Note: the PDK is modified. The flow below ran on IHP SG13G2 with a modified .lib file, in which the cells' delays, pin capacitances and power were randomly rescaled. The results are therefore not those of the original IHP SG13G2. The other PDK files (.lef, .gds, wire RC) are unchanged.

--- src/rtl/mem_arbiter.sv ---
// Two-port arbiter in front of a single-port 32x8 RAM: IDLE -> ISSUE -> (CAPTURE) -> IDLE.
// Define ARB_RR_EN for round-robin arbitration; otherwise port A has fixed priority.
module mem_arbiter (
  input  logic       CLOCK,
  input  logic       RESET,
  input  logic       A_REQ,
  input  logic       A_WE,
  input  logic [4:0] A_ADDR,
  input  logic [7:0] A_D,
  input  logic       B_REQ,
  input  logic       B_WE,
  input  logic [4:0] B_ADDR,
  input  logic [7:0] B_D,
  output logic       A_GNT,
  output logic       B_GNT,
  output logic       A_VALID,
  output logic       B_VALID,
  output logic [7:0] A_Q,
  output logic [7:0] B_Q,
  output logic [4:0] MEM_ADDR,
  output logic [7:0] MEM_D,
  output logic       MEM_WE,
  input  logic [7:0] MEM_Q,
  output logic       BUSY
);

  typedef enum logic [1:0] {
    IDLE    = 2'b00,
    ISSUE   = 2'b01,
    CAPTURE = 2'b10
  } state_t;

  state_t      state_q, state_d;
  logic        win_b_q, win_b_d;
  logic        a_gnt_q, a_gnt_d, b_gnt_q, b_gnt_d;
  logic        a_valid_q, a_valid_d, b_valid_q, b_valid_d;
  logic [7:0]  a_q_q, a_q_d, b_q_q, b_q_d;
  logic [4:0]  mem_addr_q, mem_addr_d;
  logic [7:0]  mem_d_q, mem_d_d;
  logic        mem_we_q, mem_we_d;
  logic        busy_q, busy_d;
  logic        pick_b;

`ifdef ARB_RR_EN
  logic        last_b_q, last_b_d;
  // On a tie the port that was not granted last wins.
  assign pick_b = B_REQ && (!A_REQ || !last_b_q);
`else
  assign pick_b = B_REQ && !A_REQ;
`endif

  always_comb begin
    state_d    = state_q;
    win_b_d    = win_b_q;
    a_gnt_d    = 1'b0;
    b_gnt_d    = 1'b0;
    a_valid_d  = 1'b0;
    b_valid_d  = 1'b0;
    a_q_d      = a_q_q;
    b_q_d      = b_q_q;
    mem_addr_d = mem_addr_q;
    mem_d_d    = mem_d_q;
    mem_we_d   = 1'b0;
`ifdef ARB_RR_EN
    last_b_d   = last_b_q;
`endif
    case (state_q)
      IDLE: begin
        if (A_REQ || B_REQ) begin
          win_b_d    = pick_b;
          a_gnt_d    = !pick_b;
          b_gnt_d    = pick_b;
          mem_addr_d = pick_b ? B_ADDR : A_ADDR;
          mem_d_d    = pick_b ? B_D : A_D;
          mem_we_d   = pick_b ? B_WE : A_WE;
`ifdef ARB_RR_EN
          last_b_d   = pick_b;
`endif
          state_d    = ISSUE;
        end
      end
      ISSUE: begin
        // mem_we_q still holds the captured write flag during this cycle.
        if (mem_we_q) begin
          a_valid_d = !win_b_q;
          b_valid_d = win_b_q;
          state_d   = IDLE;
        end else begin
          state_d   = CAPTURE;
        end
      end
      CAPTURE: begin
        if (win_b_q) b_q_d = MEM_Q;
        else         a_q_d = MEM_Q;
        a_valid_d = !win_b_q;
        b_valid_d = win_b_q;
        state_d   = IDLE;
      end
      default: state_d = IDLE;
    endcase
    busy_d = (state_d != IDLE);
  end

  always_ff @(posedge CLOCK or posedge RESET) begin
    if (RESET) begin
      state_q    <= IDLE;
      win_b_q    <= 1'b0;
      a_gnt_q    <= 1'b0;
      b_gnt_q    <= 1'b0;
      a_valid_q  <= 1'b0;
      b_valid_q  <= 1'b0;
      a_q_q      <= 8'h00;
      b_q_q      <= 8'h00;
      mem_addr_q <= 5'h00;
      mem_d_q    <= 8'h00;
      mem_we_q   <= 1'b0;
      busy_q     <= 1'b0;
`ifdef ARB_RR_EN
      last_b_q   <= 1'b1;
`endif
    end else begin
      state_q    <= state_d;
      win_b_q    <= win_b_d;
      a_gnt_q    <= a_gnt_d;
      b_gnt_q    <= b_gnt_d;
      a_valid_q  <= a_valid_d;
      b_valid_q  <= b_valid_d;
      a_q_q      <= a_q_d;
      b_q_q      <= b_q_d;
      mem_addr_q <= mem_addr_d;
      mem_d_q    <= mem_d_d;
      mem_we_q   <= mem_we_d;
      busy_q     <= busy_d;
`ifdef ARB_RR_EN
      last_b_q   <= last_b_d;
`endif
    end
  end

  assign A_GNT    = a_gnt_q;
  assign B_GNT    = b_gnt_q;
  assign A_VALID  = a_valid_q;
  assign B_VALID  = b_valid_q;
  assign A_Q      = a_q_q;
  assign B_Q      = b_q_q;
  assign MEM_ADDR = mem_addr_q;
  assign MEM_D    = mem_d_q;
  assign MEM_WE   = mem_we_q;
  assign BUSY     = busy_q;

endmodule

--- config.mk ---
export PLATFORM = ihp-sg13g2
export DESIGN_NAME = mem_arbiter
export DESIGN_NICKNAME = d
export VERILOG_FILES = /design/src/rtl/mem_arbiter.sv
export SDC_FILE = /design/constraint.sdc
export NUM_CORES = 1
export LEC_CHECK = 0
export BUFFER_PORTS_ARGS = -buffer_cell sg13g2_buf_2
export CAP_MARGIN = 20
export CORE_UTILIZATION = 40
export CTS_CLUSTER_DIAMETER = 150
export DETAILED_ROUTE_END_ITERATION = 10
export HOLD_SLACK_MARGIN = 0.12
export LIB_FILES = /design/modified/sg13g2_stdcell_typ_1p20V_25C.lib
export PLACE_DENSITY = 0.69
export SLEW_MARGIN = 10
export SYNTH_ARGS = -nofsm -noshare
export SYNTH_HDL_FRONTEND = slang
export SYNTH_SLANG_ARGS = --single-unit
--- constraint.sdc ---
create_clock -name CLOCK -period 2.5 [get_ports CLOCK]
set_input_delay 0.25 -clock CLOCK [delete_from_list [all_inputs] [get_ports CLOCK]]
set_output_delay 0.25 -clock CLOCK [all_outputs]
set_load 0.02 [all_outputs]
--- ihp-sg13g2_excerpts/config.mk ---
# Excerpt of ihp-sg13g2/config.mk
# A value set with ?= is a default, which the design's own settings replace.
export DONT_USE_CELLS += \
sg13g2_lgcp_1 \
sg13g2_sighold \
sg13g2_slgcp_1 \
sg13g2_dfrbp_2
export IO_PLACER_V ?= Metal2
export IO_PLACER_H ?= Metal3
export CORE_MARGIN ?= 17.5
export PLACE_DENSITY ?= 0.65
export MIN_ROUTING_LAYER    ?= Metal2
export MAX_ROUTING_LAYER    ?= Metal5
--- ihp-sg13g2_excerpts/tech.lef ---
# Excerpt of ihp-sg13g2/lef/sg13g2_tech.lef
LAYER Metal1
  TYPE ROUTING ;
  DIRECTION HORIZONTAL ;
  PITCH 0.42 ;
  WIDTH 0.16 ;
END Metal1
LAYER Metal2
  TYPE ROUTING ;
  DIRECTION VERTICAL ;
  PITCH 0.48 ;
  WIDTH 0.20 ;
END Metal2
LAYER Metal3
  TYPE ROUTING ;
  DIRECTION HORIZONTAL ;
  PITCH 0.42 ;
  WIDTH 0.20 ;
END Metal3
LAYER Metal4
  TYPE ROUTING ;
  DIRECTION VERTICAL ;
  PITCH 0.48 ;
  WIDTH 0.20 ;
END Metal4
LAYER Metal5
  TYPE ROUTING ;
  DIRECTION HORIZONTAL ;
  PITCH 0.42 ;
  WIDTH 0.20 ;
END Metal5
# Excerpt of ihp-sg13g2/lef/sg13g2_stdcell.lef
SITE CoreSite
  CLASS CORE ;
  SIZE 0.48 BY 3.78 ;
END CoreSite
--- ihp-sg13g2_excerpts/setRC.tcl ---
# Excerpt of ihp-sg13g2/setRC.tcl
# kohm/um and pF/um, for estimates until the routed wires are extracted.
set_layer_rc -layer Metal2 -resistance 2.53519E-03 -capacitance 1.69121E-04
set_layer_rc -layer Metal3 -resistance 1.54329E-03 -capacitance 1.82832E-04
set_layer_rc -layer Metal4 -resistance 6.31424E-04 -capacitance 1.66454E-04
set_layer_rc -layer Metal5 -resistance 6.84051E-04 -capacitance 8.57431E-05
set_wire_rc -signal -resistance 2.07259E-03 -capacitance 1.73072E-04
set_wire_rc -clock -resistance 2.48603E-03 -capacitance 1.44812E-04
--- ihp-sg13g2_excerpts/modified/cells.lib ---
/* modified .lib (not the original values) */
/* Excerpt of the modified library that the flow read. It holds, for a selection of cell families,
   the type with the most total area after synthesis of run 1. It also covers part of the worst
   setup path after layout of run 1. Delay tables are given for some arcs of that path, cut to the
   rows and columns near its slews and loads. Of an arc's conditions, only those that set its delay
   on the path are kept. The other tables are samples, cut to their first index points. Other cells,
   attributes and tables are omitted. */
/* /design/modified/sg13g2_stdcell_typ_1p20V_25C.lib (modified) */
library (sg13g2_stdcell_typ_1p20V_25C) {
  delay_model : table_lookup;
  capacitive_load_unit (1,pf);
  leakage_power_unit : "1pW";
  time_unit : "1ns";
  voltage_unit : "1V";
  nom_voltage : 1.2;
  power_lut_template (POWER_7x7ds1) {
    variable_1 : input_transition_time;
    variable_2 : total_output_net_capacitance;
  }
  lu_table_template (TIMING_DELAY_7x7ds1) {
    variable_1 : input_net_transition;
    variable_2 : total_output_net_capacitance;
  }
  power_lut_template (passive_POWER_7x1ds1) {
    variable_1 : input_transition_time;
  }
  cell (sg13g2_a21oi_1) {
    area : 9.072;
    cell_leakage_power : 46.9356;
    pin (Y) {
      direction : "output";
      function : "!((A1*A2)+B1)";
      max_capacitance : 0.3;
      timing () {
        related_pin : "A1";
        timing_sense : negative_unate;
        timing_type : combinational;
        cell_rise (TIMING_DELAY_7x7ds1) {
          index_1 ("0.0186, 0.0966, 0.174");
          index_2 ("0.001, 0.0234, 0.039");
          values ( \
            "0.050663, 0.192999, 0.290235", \
            "0.0784596, 0.228055, 0.325749", \
            "0.0936755, 0.257528, 0.356465" \
          );
        }
      }
    }
    pin (A1) {
      direction : "input";
      capacitance : 0.00328517;
    }
    pin (A2) {
      direction : "input";
      capacitance : 0.00332394;
    }
    pin (B1) {
      direction : "input";
      capacitance : 0.00313734;
    }
  }
  cell (sg13g2_and2_1) {
    area : 9.072;
    cell_leakage_power : 96.327;
    pin (X) {
      direction : "output";
      function : "(A*B)";
      max_capacitance : 0.3;
      timing () {
        related_pin : "A";
        timing_sense : positive_unate;
        timing_type : combinational;
        cell_rise (TIMING_DELAY_7x7ds1) {
          index_1 ("0.0186, 0.0966, 0.174");
          index_2 ("0.001, 0.0234, 0.039");
          values ( \
            "0.125302, 0.255305, 0.337904", \
            "0.186141, 0.317983, 0.400438", \
            "0.226065, 0.359469, 0.442351" \
          );
        }
      }
    }
    pin (A) {
      direction : "input";
      capacitance : 0.00312735;
    }
    pin (B) {
      direction : "input";
      capacitance : 0.00311943;
    }
  }
  cell (sg13g2_buf_8) {
    area : 23.5872;
    cell_leakage_power : 346.345;
    pin (X) {
      direction : "output";
      function : "A";
      max_capacitance : 2.4;
      timing () {
        related_pin : "A";
        timing_sense : positive_unate;
        timing_type : combinational;
        cell_rise (TIMING_DELAY_7x7ds1) {
          index_1 ("0.0186, 0.0966");
          index_2 ("0.001, 0.1872");
          values ( \
            "0.0636923, 0.146731", \
            "0.106793, 0.191172" \
          );
        }
      }
      internal_power () {
        related_pin : "A";
        rise_power (POWER_7x7ds1) {
          index_1 ("0.0186, 0.0966, 0.174");
          index_2 ("0.001, 0.1872");
          values ( \
            "0.0343226, 0.038248", \
            "0.0336465, 0.0363627", \
            "0.034069, 0.0357942" \
          );
        }
      }
    }
    pin (A) {
      direction : "input";
      capacitance : 0.0109642;
    }
  }
  cell (sg13g2_dfrbpq_1) {
    area : 48.9888;
    cell_leakage_power : 296.099;
    pin (Q) {
      direction : "output";
      function : "IQ";
      max_capacitance : 0.3;
      timing () {
        related_pin : "CLK";
        timing_sense : non_unate;
        timing_type : rising_edge;
        cell_rise (TIMING_DELAY_7x7ds1) {
          index_1 ("0.0186, 0.0966");
          index_2 ("0.001, 0.0234");
          values ( \
            "0.217274, 0.307963", \
            "0.269497, 0.360986" \
          );
        }
      }
    }
    pin (CLK) {
      direction : "input";
      capacitance : 0.00282507;
      internal_power () {
        rise_power (passive_POWER_7x1ds1) {
          index_1 ("0.0186, 0.0966, 0.174");
          values ( \
            "0.00706995, 0.00682272, 0.00683962" \
          );
        }
      }
    }
    pin (D) {
      direction : "input";
      capacitance : 0.00144801;
    }
    pin (RESET_B) {
      direction : "input";
      capacitance : 0.00518839;
    }
    ff (IQ,IQN) {
      clear : "RESET_B'";
      clocked_on : "CLK";
      next_state : "D";
    }
  }
  cell (sg13g2_inv_1) {
    area : 5.4432;
    cell_leakage_power : 31.5016;
    pin (Y) {
      direction : "output";
      function : "!(A)";
      max_capacitance : 0.3;
      timing () {
        related_pin : "A";
        timing_sense : negative_unate;
        timing_type : combinational;
        cell_rise (TIMING_DELAY_7x7ds1) {
          index_1 ("0.0186, 0.0966");
          index_2 ("0.001, 0.0234");
          values ( \
            "0.0374278, 0.154512", \
            "0.0724968, 0.23183" \
          );
        }
      }
    }
    pin (A) {
      direction : "input";
      capacitance : 0.00332624;
    }
  }
  cell (sg13g2_mux2_1) {
    area : 18.144;
    cell_leakage_power : 137.95;
    pin (X) {
      direction : "output";
      function : "(!S*A0)+(S*A1)";
      max_capacitance : 0.3;
      timing () {
        related_pin : "S";
        timing_sense : negative_unate;
        timing_type : combinational;
        when : "(A0 * !A1)";
        cell_fall (TIMING_DELAY_7x7ds1) {
          index_1 ("0.3294, 0.6408");
          index_2 ("0.001, 0.0234");
          values ( \
            "0.337911, 0.437542", \
            "0.40531, 0.504977" \
          );
        }
      }
      internal_power () {
        related_pin : "S";
        rise_power (POWER_7x7ds1) {
          index_1 ("0.0186, 0.0966, 0.174");
          index_2 ("0.001, 0.0234, 0.039");
          values ( \
            "0.0061722, 0.00643101, 0.00644971", \
            "0.00611009, 0.00635578, 0.00639549", \
            "0.00608888, 0.00628642, 0.0063283" \
          );
        }
      }
    }
    pin (A0) {
      direction : "input";
      capacitance : 0.00358691;
    }
    pin (A1) {
      direction : "input";
      capacitance : 0.00372115;
    }
    pin (S) {
      direction : "input";
      capacitance : 0.0065149;
    }
  }
  cell (sg13g2_nand2_2) {
    area : 10.8864;
    cell_leakage_power : 112.416;
    pin (Y) {
      direction : "output";
      function : "!(A*B)";
      max_capacitance : 0.6;
      timing () {
        related_pin : "A";
        timing_sense : negative_unate;
        timing_type : combinational;
        cell_rise (TIMING_DELAY_7x7ds1) {
          index_1 ("0.0186, 0.0966");
          index_2 ("0.001, 0.0468");
          values ( \
            "0.0224893, 0.0953624", \
            "0.0428691, 0.142287" \
          );
        }
      }
    }
    pin (A) {
      direction : "input";
      capacitance : 0.00726911;
    }
    pin (B) {
      direction : "input";
      capacitance : 0.00742707;
    }
  }
  cell (sg13g2_nor2b_1) {
    area : 9.072;
    cell_leakage_power : 87.2729;
    pin (Y) {
      direction : "output";
      function : "!(A+!B_N)";
      max_capacitance : 0.3;
      timing () {
        related_pin : "B_N";
        timing_sense : positive_unate;
        timing_type : combinational;
        cell_rise (TIMING_DELAY_7x7ds1) {
          index_1 ("0.0966, 0.174");
          index_2 ("0.0648, 0.108");
          values ( \
            "0.537399, 0.818254", \
            "0.562051, 0.843084" \
          );
        }
      }
    }
    pin (A) {
      direction : "input";
      capacitance : 0.00377129;
    }
    pin (B_N) {
      direction : "input";
      capacitance : 0.00292305;
    }
  }
  cell (sg13g2_nor2b_2) {
    area : 12.7008;
    pin (Y) {
      direction : "output";
      function : "!(A+!B_N)";
      max_capacitance : 0.6;
      timing () {
        related_pin : "B_N";
        timing_sense : positive_unate;
        timing_type : combinational;
        cell_rise (TIMING_DELAY_7x7ds1) {
          index_1 ("0.0966, 0.174, 0.3294");
          index_2 ("0.001, 0.0468");
          values ( \
            "0.13174, 0.284904", \
            "0.160268, 0.314328", \
            "0.202152, 0.358019" \
          );
        }
      }
    }
    pin (A) {
      direction : "input";
      capacitance : 0.00731643;
    }
    pin (B_N) {
      direction : "input";
      capacitance : 0.00345781;
    }
  }
  cell (sg13g2_o21ai_1) {
    area : 9.072;
    cell_leakage_power : 48.1232;
    pin (Y) {
      direction : "output";
      function : "!((A1+A2)*B1)";
      max_capacitance : 0.3;
      timing () {
        related_pin : "A1";
        timing_sense : negative_unate;
        timing_type : combinational;
        cell_rise (TIMING_DELAY_7x7ds1) {
          index_1 ("0.0186, 0.0966");
          index_2 ("0.001, 0.0234, 0.039");
          values ( \
            "0.0735256, 0.24599, 0.364082", \
            "0.104883, 0.281635, 0.400039" \
          );
        }
      }
    }
    pin (A1) {
      direction : "input";
      capacitance : 0.00333783;
    }
    pin (A2) {
      direction : "input";
      capacitance : 0.00330719;
    }
    pin (B1) {
      direction : "input";
      capacitance : 0.00317753;
    }
  }
}
# results with the modified .lib
Word-level counts from Yosys, hierarchy flattened
Index checks and enable logic that the tools add are counted.

operators by class
  add/sub/neg operators = 0
  $mul = 0
  div/mod/pow operators = 0
  $lt $le $gt $ge = 0
  eq/ne operators = 2
  shift-type cells = 0
  mux-type cells = 16
  bitwise gates (word level) = 1
  reduce and logical (&&, ||, !) cells = 10

operator list
  kind                number
  $mux 1              9
  $mux 8              1
  $reduce_and 2->1    3
  $mux 5              1
  $mux 2              2
  $pmux 1 s2          2
  $pmux 2 s2          1
  $logic_not 1->1     3
  $eq 2x1->1 const B  1
  $eq 2x2->1 const B  1
  $logic_not 2->1     1
  $reduce_bool 2->1   1
  $logic_and 1x1->1   1
  $logic_or 1x1->1    1
  $not 1->1           1

storage, ports and cells
  flip-flop bits (word level) = 38
  bits in latches = 0
  RAM bits = 0
  ROM bits = 0
  input bits = 40
  output and inout bits = 35
  logic and storage cells = 41
  memories kept = 0

Longest topological paths before layout
Gate-level depths: netlist of run 1.

  word-level depth = 5
  gate-level depth with buffers = 5
  depth with buffers taken out = 3

Worst setup path before layout of run 1
Ideal clock, no wire load.

  kind = reg2reg
  start point = reg state_q[1]
  end point = reg a_q_q[0], in the netlist A_Q[0]
  library setup time = 0.179 ns
  data arrival time = 1.019 ns
  required time = 2.321 ns
  path slack = 1.302 ns
  cell stages (with the launch flop) = 5
  buffers on the path = 1
  period minus slack after synthesis = 1.198 ns
  cell sequence = dfrbpq_1 > nor2b_2 > nor2b_1 > buf_4 > mux2_1

between the ends
  cells in the longest elaborated chain, start to end = 2

RTL lines
  item                        line  source
  start: declaration          33    state_t state_q, state_d;
  start signal: assignment    122   state_q <= state_d;
  $eq 2x2->1                  67    case (state_q)
  $reduce_and 2->1 (no line)  -
  end signal: assignment      128   a_q_q <= a_q_d;
  end: declaration            37    logic [7:0] a_q_q, a_q_d, b_q_q, b_q_d;

Every way passes these cells.
A chain may end at the register's enable or synchronous reset.

Final worst setup path of run 1
Ends and elaborated chain as after synthesis.

Cells and area after synthesis of run 1, for the excerpt's cell types
cells by type
  library cell                  number  total area (µm²)
  dfrbpq_1                      38      1,861.6
  mux2_1                        37      671.3
  buf_8                         2       47.2
  nor2b_1                       4       36.3
  nor2b_2                       2       25.4
  a21oi_1                       2       18.1
  and2_1                        2       18.1
  o21ai_1                       2       18.1
  inv_1                         2       10.9
  nand2_2                       1       10.9
  types not in the excerpt (7)  14      226.8
  all cells                     106     2,944.7

Worst setup path after layout of run 1, arc by arc
Extracted parasitics: loads include the wires, and delays are computed at the effective capacitance, not at the whole load.

launch
  kind = reg2reg
  clock arrival at the launching flip-flop = 0.2630 ns

arcs
  library cell  pins    edge in and out  input wire delay (ns)  input transition (ns)  load capacitance (pF)  cell delay (ns)
  dfrbpq_1      CLK->Q  rise->rise       0.0000                 0.0456                 0.0209                 0.3162
  nor2b_2       B_N->Y  rise->rise       0.0001                 0.1282                 0.0158                 0.1929
  nor2b_1       B_N->Y  rise->rise       0.0001                 0.1039                 0.0675                 0.5567
  mux2_1        S->X    rise->fall       0.0011                 0.6325                 0.0040                 0.4170

at the end point
  data arrival time = 1.7471 ns
  required time = 2.5923 ns
  path slack = 0.8453 ns

# results with the modified .lib
==> results.cfg, run 1 <==
[power_and_ir_drop]
switchingPower_mw = 0.607
combPwrFrac = 0.361
p_seq_frac = 0.493
power.density_mw_per_mm2 = 490
swShare = 0.335
clkPwrFrac = 0.146
leakage_nw = 112
p_int_mw = 1.20
vdd_drop_max_mv = 2.14

[worst_setup_path]
cp.arrival_ns = 1.75
timing_worst_setup_path_type = register to register
cp-end-kind = register
startpoint = state_q[1]
critPathRequiredTime_ns = 2.59
start_kind = register
r2r_start = state_q[1]
cp_max_fo = 8

[floorplan]
io_pins = 75
coreArea_sq_mm = 0.00711
row_count = 22
dieHeight_microns = 121
die_w_microns = 121
die_area_sq_mm = 0.0146
n_tap_cell = 0
initial_core_util = 0.414

[place]
dp_cells = 183
finalWeightedCongestion = 0.545
hpwl_microns = 4640
port_buffers = 74

[yosys]
synth_top_area_share = 0.632
ys_top_cells_by_count = dfrbpq_1, mux2_1, mux2_2
synth_top_flop_cell = dfrbpq_1
syn-num-nets = 146
syn_inst = 106
ys_ff_latch = 38
synth_cell_types = 17
synth.avg_cell_area_sq_um = 27.8
synth_most_common_cell = dfrbpq_1
ys_seq_area_frac = 0.632
synthTopCellsByArea = dfrbpq_1, mux2_1, mux2_2
yosysTopAreaCell = dfrbpq_1
syn_area_sq_mm = 0.00294
synth_warnings = 1

[sta]
fmax_ghz = 0.604
slew_violations = 0
worst_pin_slew_ns = 0.632
rsz0062_at_grt = false
fin_crit_ns = 1.65
relSlewSlack = 0.748
period_share = 0.662
hold_violations = 0
finalSetupViolCount = 0
drv_fanout = 0
skew_ns = 0.00432
tns_ns = 0

[min_path]
hold_path_class = input port to register
hold_start = B_WE

[global_route]
grt_antenna_before_repair = 0
grt_usage = 0.0547
grt_pass1_wl_microns = 8410
grt-ovfl-total = 0
grt_max_degree = 9
first_global_vias = 1237

[route]
wirelength_microns = 5550
drt_iter0_drc = 75
wire_per_inst_microns = 28.6
num_vias = 1029
viasPerCell = 5.30
antenna_left = 0
dr.pass1.iters = 4
drc = 0

[cts]
cts_made_buffers = 9
post_cts_resized = 0
cts-root-buf = buf_4
hold_buffers = 0
cts.sinks = 38
ctsHtreeMaxLevel = 3
clk_pin_slew_ns = 0.05
clock_path_buffers = 2
cts_tree = done
postCtsSetupBuffers = 0
clk_latency_ns = 0.27

[job]
cap_violations = 0

[final_layout]
area_delta_synth_final_pct = 25.6
drive_above_1_share = 0.474
fin_nets = 234
fillers = 390
finalNonFillerCells = 194
antenna_cells = 0

[status]
status = finished, final reports clean
worst max-delay path, cell delays in order, from the launching register on:
cell and delay, ns:
dfrbpq_1 0.32, nor2b_2 0.19, nor2b_1 0.56, mux2_1 0.42
final cells by class:
| cell class | instances | area (sq um) | share of cell area |
|---|---|---|---|
| Clock buffer | 11 | 145 | 0.0393 |
| Inverter | 2 | 10.9 | 0.00294 |
| Multi-Input combinational cell | 61 | 951 | 0.257 |
| Sequential cell | 38 | 1860 | 0.503 |
| Timing Repair Buffer | 82 | 729 | 0.197 |
cell families (layout without fill, tap and decap cells):
| family | after synthesis | count (layout) | share of synthesized area |
|---|---|---|---|
| mux | 42 | 42 | 0.262 |
| buf+inv | 7 | 95 | 0.0450 |
| compound gates | 5 | 5 | 0.0160 |
| simple gates | 14 | 14 | 0.0450 |
| flops | 38 | 38 | 0.632 |
metal layers:
layer	wire length [microns]	global-route usage
Metal3	2610	0.0912
Metal4	8	0
Metal5	0	0
Metal2	2930	0.132
worst paths after layout:
kind                            slack, ns  cells past startpoint          to
min in group asynchronous            0.58                      2    MEM_D[1]
worst min-delay path                 0.23                      3      MEM_WE
max in group asynchronous            1.34                      4    MEM_D[2]
worst max register to register       0.85                      3      A_Q[0]
worst max-delay path                 0.85                      3      A_Q[0]
worst min register to register       0.42                      1  state_q[1]
layout by cell type (no fill, tap or decap), drive strengths merged:
cell type	instances
nor2	4
a22oi	1
a21oi	2
dfrbpq	38
nand2b	1
o21ai	2
nand2	1
mux2	42
nor2b	6
inv	2
buf	93
and2	2
through the flow:
step / hold WS (ns) / util / power, mW / area (sq um) / setup slack [ns]
2_1_floorplan: 0.403 / - / 1.31 / 2940 / 0.633
3_3_place_gp: 0.392 / 0.500 / 1.55 / 3550 / 0.852
3_5_place_dp: 0.399 / 0.500 / 1.57 / 3550 / 0.797
4_1_cts: 0.219 / 0.520 / 1.84 / 3700 / 0.825
5_1_grt: 0.222 / 0.520 / 1.93 / 3700 / 0.720
6_report: 0.231 / 0.520 / 1.81 / 3700 / 0.845
state kept, by name, summed over array words and instances, names as in the netlist:
register / count
B_Q: 8
BUSY: 1
MEM_WE: 1
state_q: 2
MEM_ADDR: 5
B_GNT: 1
A_GNT: 1
A_Q: 8
A_VALID: 1
B_VALID: 1
win_b_q: 1
MEM_D: 8
power by group through the flow:
stage | combinational [mW] | sequential (mW) | clock (mW)
2_1_floorplan | 0.278 | 1.03 | 0
3_3_place_gp | 0.655 | 0.898 | 0
3_5_place_dp | 0.667 | 0.905 | 0
4_1_cts | 0.666 | 0.902 | 0.271
5_1_grt | 0.712 | 0.922 | 0.296
6_report | 0.653 | 0.893 | 0.264
(Power assumes the default switching activity.)
==> run 2: changes to the inputs <==
ABC_AREA = 1   (was default)
PLACE_DENSITY = 0.68   (was 0.69)
clock period = 1.6 ns   (was 2.5 ns; I/O delays follow)
# results with the modified .lib
==> run 2 against run 1 <==
  * Fmax grew 23%
  * Worst hold slack lost 0.075 ns
  * Synthesized cell count up 79%
  * Critical path type unchanged
  * Final cell count is 47% higher
  * Sequential power increased by 52%
  * Wire length rose by 15%
  * Clock-buffer cell count unchanged
  * Via count rose by 41%
  * Critical endpoint is now MEM_WE
  * Non-clock buffer count is 12 higher
==> results.cfg, run 2 <==
[yosys]
synth_warnings = 1
ys_top_cells_by_count = nand2_1, dfrbpq_1, o21ai_1
yosysTopAreaCell = dfrbpq_1
synth.avg_cell_area_sq_um = 16.6
synthTopCellsByArea = dfrbpq_1, nand2_1, o21ai_1
synth_cell_types = 16
syn_inst = 190
synth_top_flop_cell = dfrbpq_1
syn_area_sq_mm = 0.00316
ys_seq_area_frac = 0.590
synth_top_area_share = 0.590
ys_ff_latch = 38
syn-num-nets = 230
synth_most_common_cell = nand2_1

[place]
hpwl_microns = 5100
port_buffers = 74
dp_cells = 272
finalWeightedCongestion = 0.555

[global_route]
grt-ovfl-total = 0
grt_pass1_wl_microns = 9990
grt_max_degree = 9
first_global_vias = 1603
grt_antenna_before_repair = 0
grt_usage = 0.0599

[cts]
clk_pin_slew_ns = 0.05
ctsHtreeMaxLevel = 3
cts-root-buf = buf_4
cts_made_buffers = 9
clock_path_buffers = 2
clk_latency_ns = 0.28
cts_tree = done
cts.sinks = 38
post_cts_resized = 0

[power_and_ir_drop]
clkPwrFrac = 0.150
vdd_drop_max_mv = 8.03
switchingPower_mw = 1.04
p_seq_frac = 0.484
leakage_nw = 119
swShare = 0.370
power.density_mw_per_mm2 = 703
combPwrFrac = 0.366
p_int_mw = 1.77

[sta]
relSlewSlack = 0.846
tns_ns = 0
rsz0062_at_grt = false
slew_violations = 0
period_share = 0.838
finalSetupViolCount = 0
drv_fanout = 0
skew_ns = 0.00478
worst_pin_slew_ns = 0.385
hold_violations = 0
hold_ws_ns = 0.157
fmax_ghz = 0.746
fin_crit_ns = 1.34

[final_layout]
drive_above_1_share = 0.354
area_delta_synth_final_pct = 26.7
layout_common_cells = nand2_1, buf_2, dfrbpq_1
antenna_cells = 0
finalNonFillerCells = 285
fin_nets = 325

[floorplan]
die_w_microns = 124
dieHeight_microns = 124
io_pins = 75
coreArea_sq_mm = 0.00768
row_count = 23
die_area_sq_mm = 0.0153
initial_core_util = 0.411
n_tap_cell = 0

[route]
antenna_left = 0
drc = 0
num_vias = 1455
drt_iter0_drc = 83
dr.pass1.iters = 4
viasPerCell = 5.11
wire_per_inst_microns = 22.4
wirelength_microns = 6370

[worst_setup_path]
start_kind = register
critPathRequiredTime_ns = 1.71
crit_slowest_cell = dlygate4sd3_1
cp-end-kind = register
cp.arrival_ns = 1.45
path_cells = nor2_2 > nor2b_2 > nand2_1 > o21ai_1 > dlygate4sd3_1
startpoint = state_q[1]
max_stage_delay_ns = 0.46
cp_max_fo = 4
r2r_start = state_q[1]
timing_worst_setup_path_type = register to register

[min_path]
hold_path_class = input port to register
hold_start = MEM_Q[3]

[status]
status = finished, final reports clean

[job]
cap_violations = 0
## run 2: final cells by class
cell class              instances  area [sq um]
inverters                      15          96.2
repair buffers                 94           853
multi-input cells             127          1040
clock buffers                  11           145
fillers                       460          3680
flip-flops and latches         38          1860
## run 2: routing by layer
| metal | part of all wire | global-route usage | vias up | routed length (microns) |
|---|---|---|---|---|
| Metal3 | 0.51 | 0.105 | 15 | 3280 |
| Metal4 | 0.0052 | 0 | 0 | 33 |
| Metal2 | 0.48 | 0.139 | 623 | 3060 |
| Metal5 | 0 | 0 | - | 0 |
| Metal1 | - | - | 817 | - |
## run 2: worst max-delay path, delay by kind of cell (launching register included)
kind	cells	cell delay, ns
AND/OR/NAND/NOR	3	0.37
AO/OA/AOI/OAI	1	0.06
buffers and inverters	1	0.46
flip-flops	1	0.30
## run 2: repair_timing
action                     4_1_cts  5_1_grt
hold buffers                     2        0
setup endpoints to repair        0        0
hold endpoints to repair         1        0
setup buffers                    0        0
## run 2: cell families (layout without fill, tap and decap cells)
family                 Yosys count  in the layout  share of synthesized area
buffers and inverters           25            120                     0.0799
flip-flops                      38             38                      0.590
AND/OR/NAND/NOR                105            105                      0.266
AO/OA/AOI/OAI                   22             22                     0.0644
## run 2: per-stage QoR
step,power [mW],area (sq um),util,setup slack (ns)
after floorplan,1.99,3160,-,0.489
after global placement,2.40,3820,0.498,0.235
after detailed placement,2.42,3820,0.498,0.227
after CTS,2.85,4000,0.521,0.284
after global routing,3.01,4000,0.521,0.148
final,2.81,4000,0.521,0.259
## run 2: power groups by stage
stage | Clock [mW] | Sequential [mW] | Combinational [mW]
after global placement | 0 | 1.37 | 1.03
after floorplan | 0 | 1.57 | 0.425
final | 0.420 | 1.36 | 1.03
after detailed placement | 0 | 1.37 | 1.04
after global routing | 0.470 | 1.40 | 1.15
after CTS | 0.432 | 1.37 | 1.05
## run 2: path summary, 6_finish.rpt
path | endpoint | slack, ns | depth (start not counted)
min reg2reg | B_Q[6] | 0.40 | 2
min | B_Q[3] | 0.16 | 3
max reg2reg | MEM_WE | 0.26 | 5
max | MEM_WE | 0.26 | 5
min in group asynchronous | A_Q[4] | 0.24 | 2
max in group asynchronous | state_q[0] | 0.87 | 4
==> run 3: changes to the inputs <==
PLACE_DENSITY = 0.7   (was 0.68)
clock period = 1.15 ns   (was 1.6 ns; I/O delays follow)
# results with the modified .lib
==> run 3 against run 2 <==
  * Non-clock buffer count rose by 16
  * Sequential power rose by 40%
  * Fmax rose by 20%
  * Die area did not move
  * Register-to-register slack got worse by 0.22 ns
  * Clock power rose by 38%
  * Critical path depth rose by 1
  * Final cell count rose by 5.6%
  * Wire length rose by 0.63%
  * Global-route usage fell by 0.13 points
  * First-iteration DRC count fell by 20%
  * Largest cell class unchanged
  * Highest routed layer unchanged
==> results.cfg, run 3 (synthesis results as in run 2) <==
[global_route]
grt_max_degree = 9
grt_antenna_before_repair = 0
grt-ovfl-total = 0
first_global_vias = 1638
grt_usage = 0.0586
grt_pass1_wl_microns = 9780

[sta]
worst_pin_slew_ns = 0.440
hold_ws_ns = 0.135
slew_violations = 0
hold_violations = 0
finalSetupViolCount = 0
fin_crit_ns = 1.12
drv_fanout = 0
rsz0062_at_grt = true
relSlewSlack = 0.824
tns_ns = 0
skew_ns = 0.00361
final.setup.worst_slack_ns = 0.0340
fmax_ghz = 0.896
period_share = 0.970

[final_layout]
antenna_cells = 0
fin_area_sq_mm = 0.00425
layout_common_cells = buf_2, nand2_1, dfrbpq_1
finalNonFillerCells = 301
fillers = 441
fin_nets = 341
area_delta_synth_final_pct = 34.7
final_common_cell = buf_2
drive_above_1_share = 0.375
fin_util = 0.554

[worst_setup_path]
cp.arrival_ns = 1.23
cp-end-kind = register
critPathRequiredTime_ns = 1.26
timing_worst_setup_path_type = register to register
cp_max_fo = 4
startpoint = state_q[0]
start_kind = register
r2r_start = state_q[0]

[power_and_ir_drop]
finalPower_mw = 4.06
leakage_nw = 115
power.density_mw_per_mm2 = 955
vdd_drop_max_mv = 6.58

[place]
port_buffers = 74
dp_cells = 277
placed_area_sq_mm = 0.00386
hpwl_microns = 5030
finalWeightedCongestion = 0.529
pre_cts_ws_ns = 0.0135

[min_path]
hold_path_class = input port to register
hold_start = MEM_Q[1]

[cts]
clk_pin_slew_ns = 0.05
ctsHtreeMaxLevel = 3
clock_path_buffers = 2
cts_tree = done
cts.sinks = 38
cts_made_buffers = 9
clk_latency_ns = 0.27
cts-root-buf = buf_4

[route]
wirelength_microns = 6410
drc = 0
wire_per_inst_microns = 21.3
wl_metal2_microns = 3200
drt_iter0_drc = 66
num_vias = 1491
antenna_left = 0
dr.pass1.iters = 4
viasPerCell = 4.95
top_layer_used = Metal4
wl_metal3_microns = 3190
route.metal4.wl_microns = 19

[job]
cap_violations = 0

[floorplan]
coreArea_sq_mm = 0.00768
io_pins = 75
initial_core_util = 0.411
n_tap_cell = 0
row_count = 23
die_area_sq_mm = 0.0153
dieHeight_microns = 124
die_w_microns = 124

[status]
status = finished, final reports clean
## run 3: cell types whose count changed in the layout (fill, tap and decap cells not counted), moves of 3 or more
| cell | before | now |
|---|---|---|
| buf_1 | 16 | 21 |
| dfrbpq_2 | 0 | 3 |
| nand2_1 | 76 | 72 |
| nand2_2 | 9 | 13 |
| buf_2 | 76 | 79 |
| dfrbpq_1 | 38 | 35 |
| dlygate4sd3_1 | 2 | 9 |
## run 3: report_power, final
part,total [mW],switching (mW),internal (mW)
Clock,0.578,0.295,0.283
Sequential,1.90,0.219,1.68
Combinational,1.59,0.977,0.612
## run 3: path summary, 6_finish.rpt
check | slack (ns) | to | cells after the start
max in group asynchronous | 0.57 | MEM_D[4] | 3
worst max register to register | 0.03 | MEM_D[3] | 6
worst min-delay path | 0.13 | A_Q[1] | 3
worst max-delay path | 0.03 | MEM_D[3] | 6
worst min register to register | 0.40 | B_Q[4] | 2
min in group asynchronous | 0.41 | B_Q[2] | 3
## run 3: layout make-up
| cell class | instances | area, sq um | area share |
|---|---|---|---|
| Timing Repair Buffer | 110 | 1090 | 0.255 |
| Sequential cell | 38 | 1870 | 0.439 |
| Inverter | 15 | 98.0 | 0.0230 |
| Multi-Input combinational cell | 127 | 1060 | 0.249 |
| Clock buffer | 11 | 145 | 0.0341 |
## run 3: routing by layer
metal   up-vias  global-route usage
Metal3        8               0.105
Metal4        0                   0
Metal2      632               0.132
Metal1      851                   -
Metal5        -                   0
## run 3: critical path: stages, from the launching register on
cell	delay, ns
dfrbpq_2	0.28
nor2_2	0.08
o21ai_1	0.23
inv_8	0.14
buf_1	0.13
nand2_2	0.06
nand2_1	0.03
## run 3: timing repair
action / 4_1_cts / 5_1_grt
setup buffers: 2 / 2
hold buffers: 9 / 0
endpoints found under the setup margin: 3 / 27
gates resized for setup: 1 / 11
hold endpoints to repair: 15 / 0
pin swaps: 0 / 1
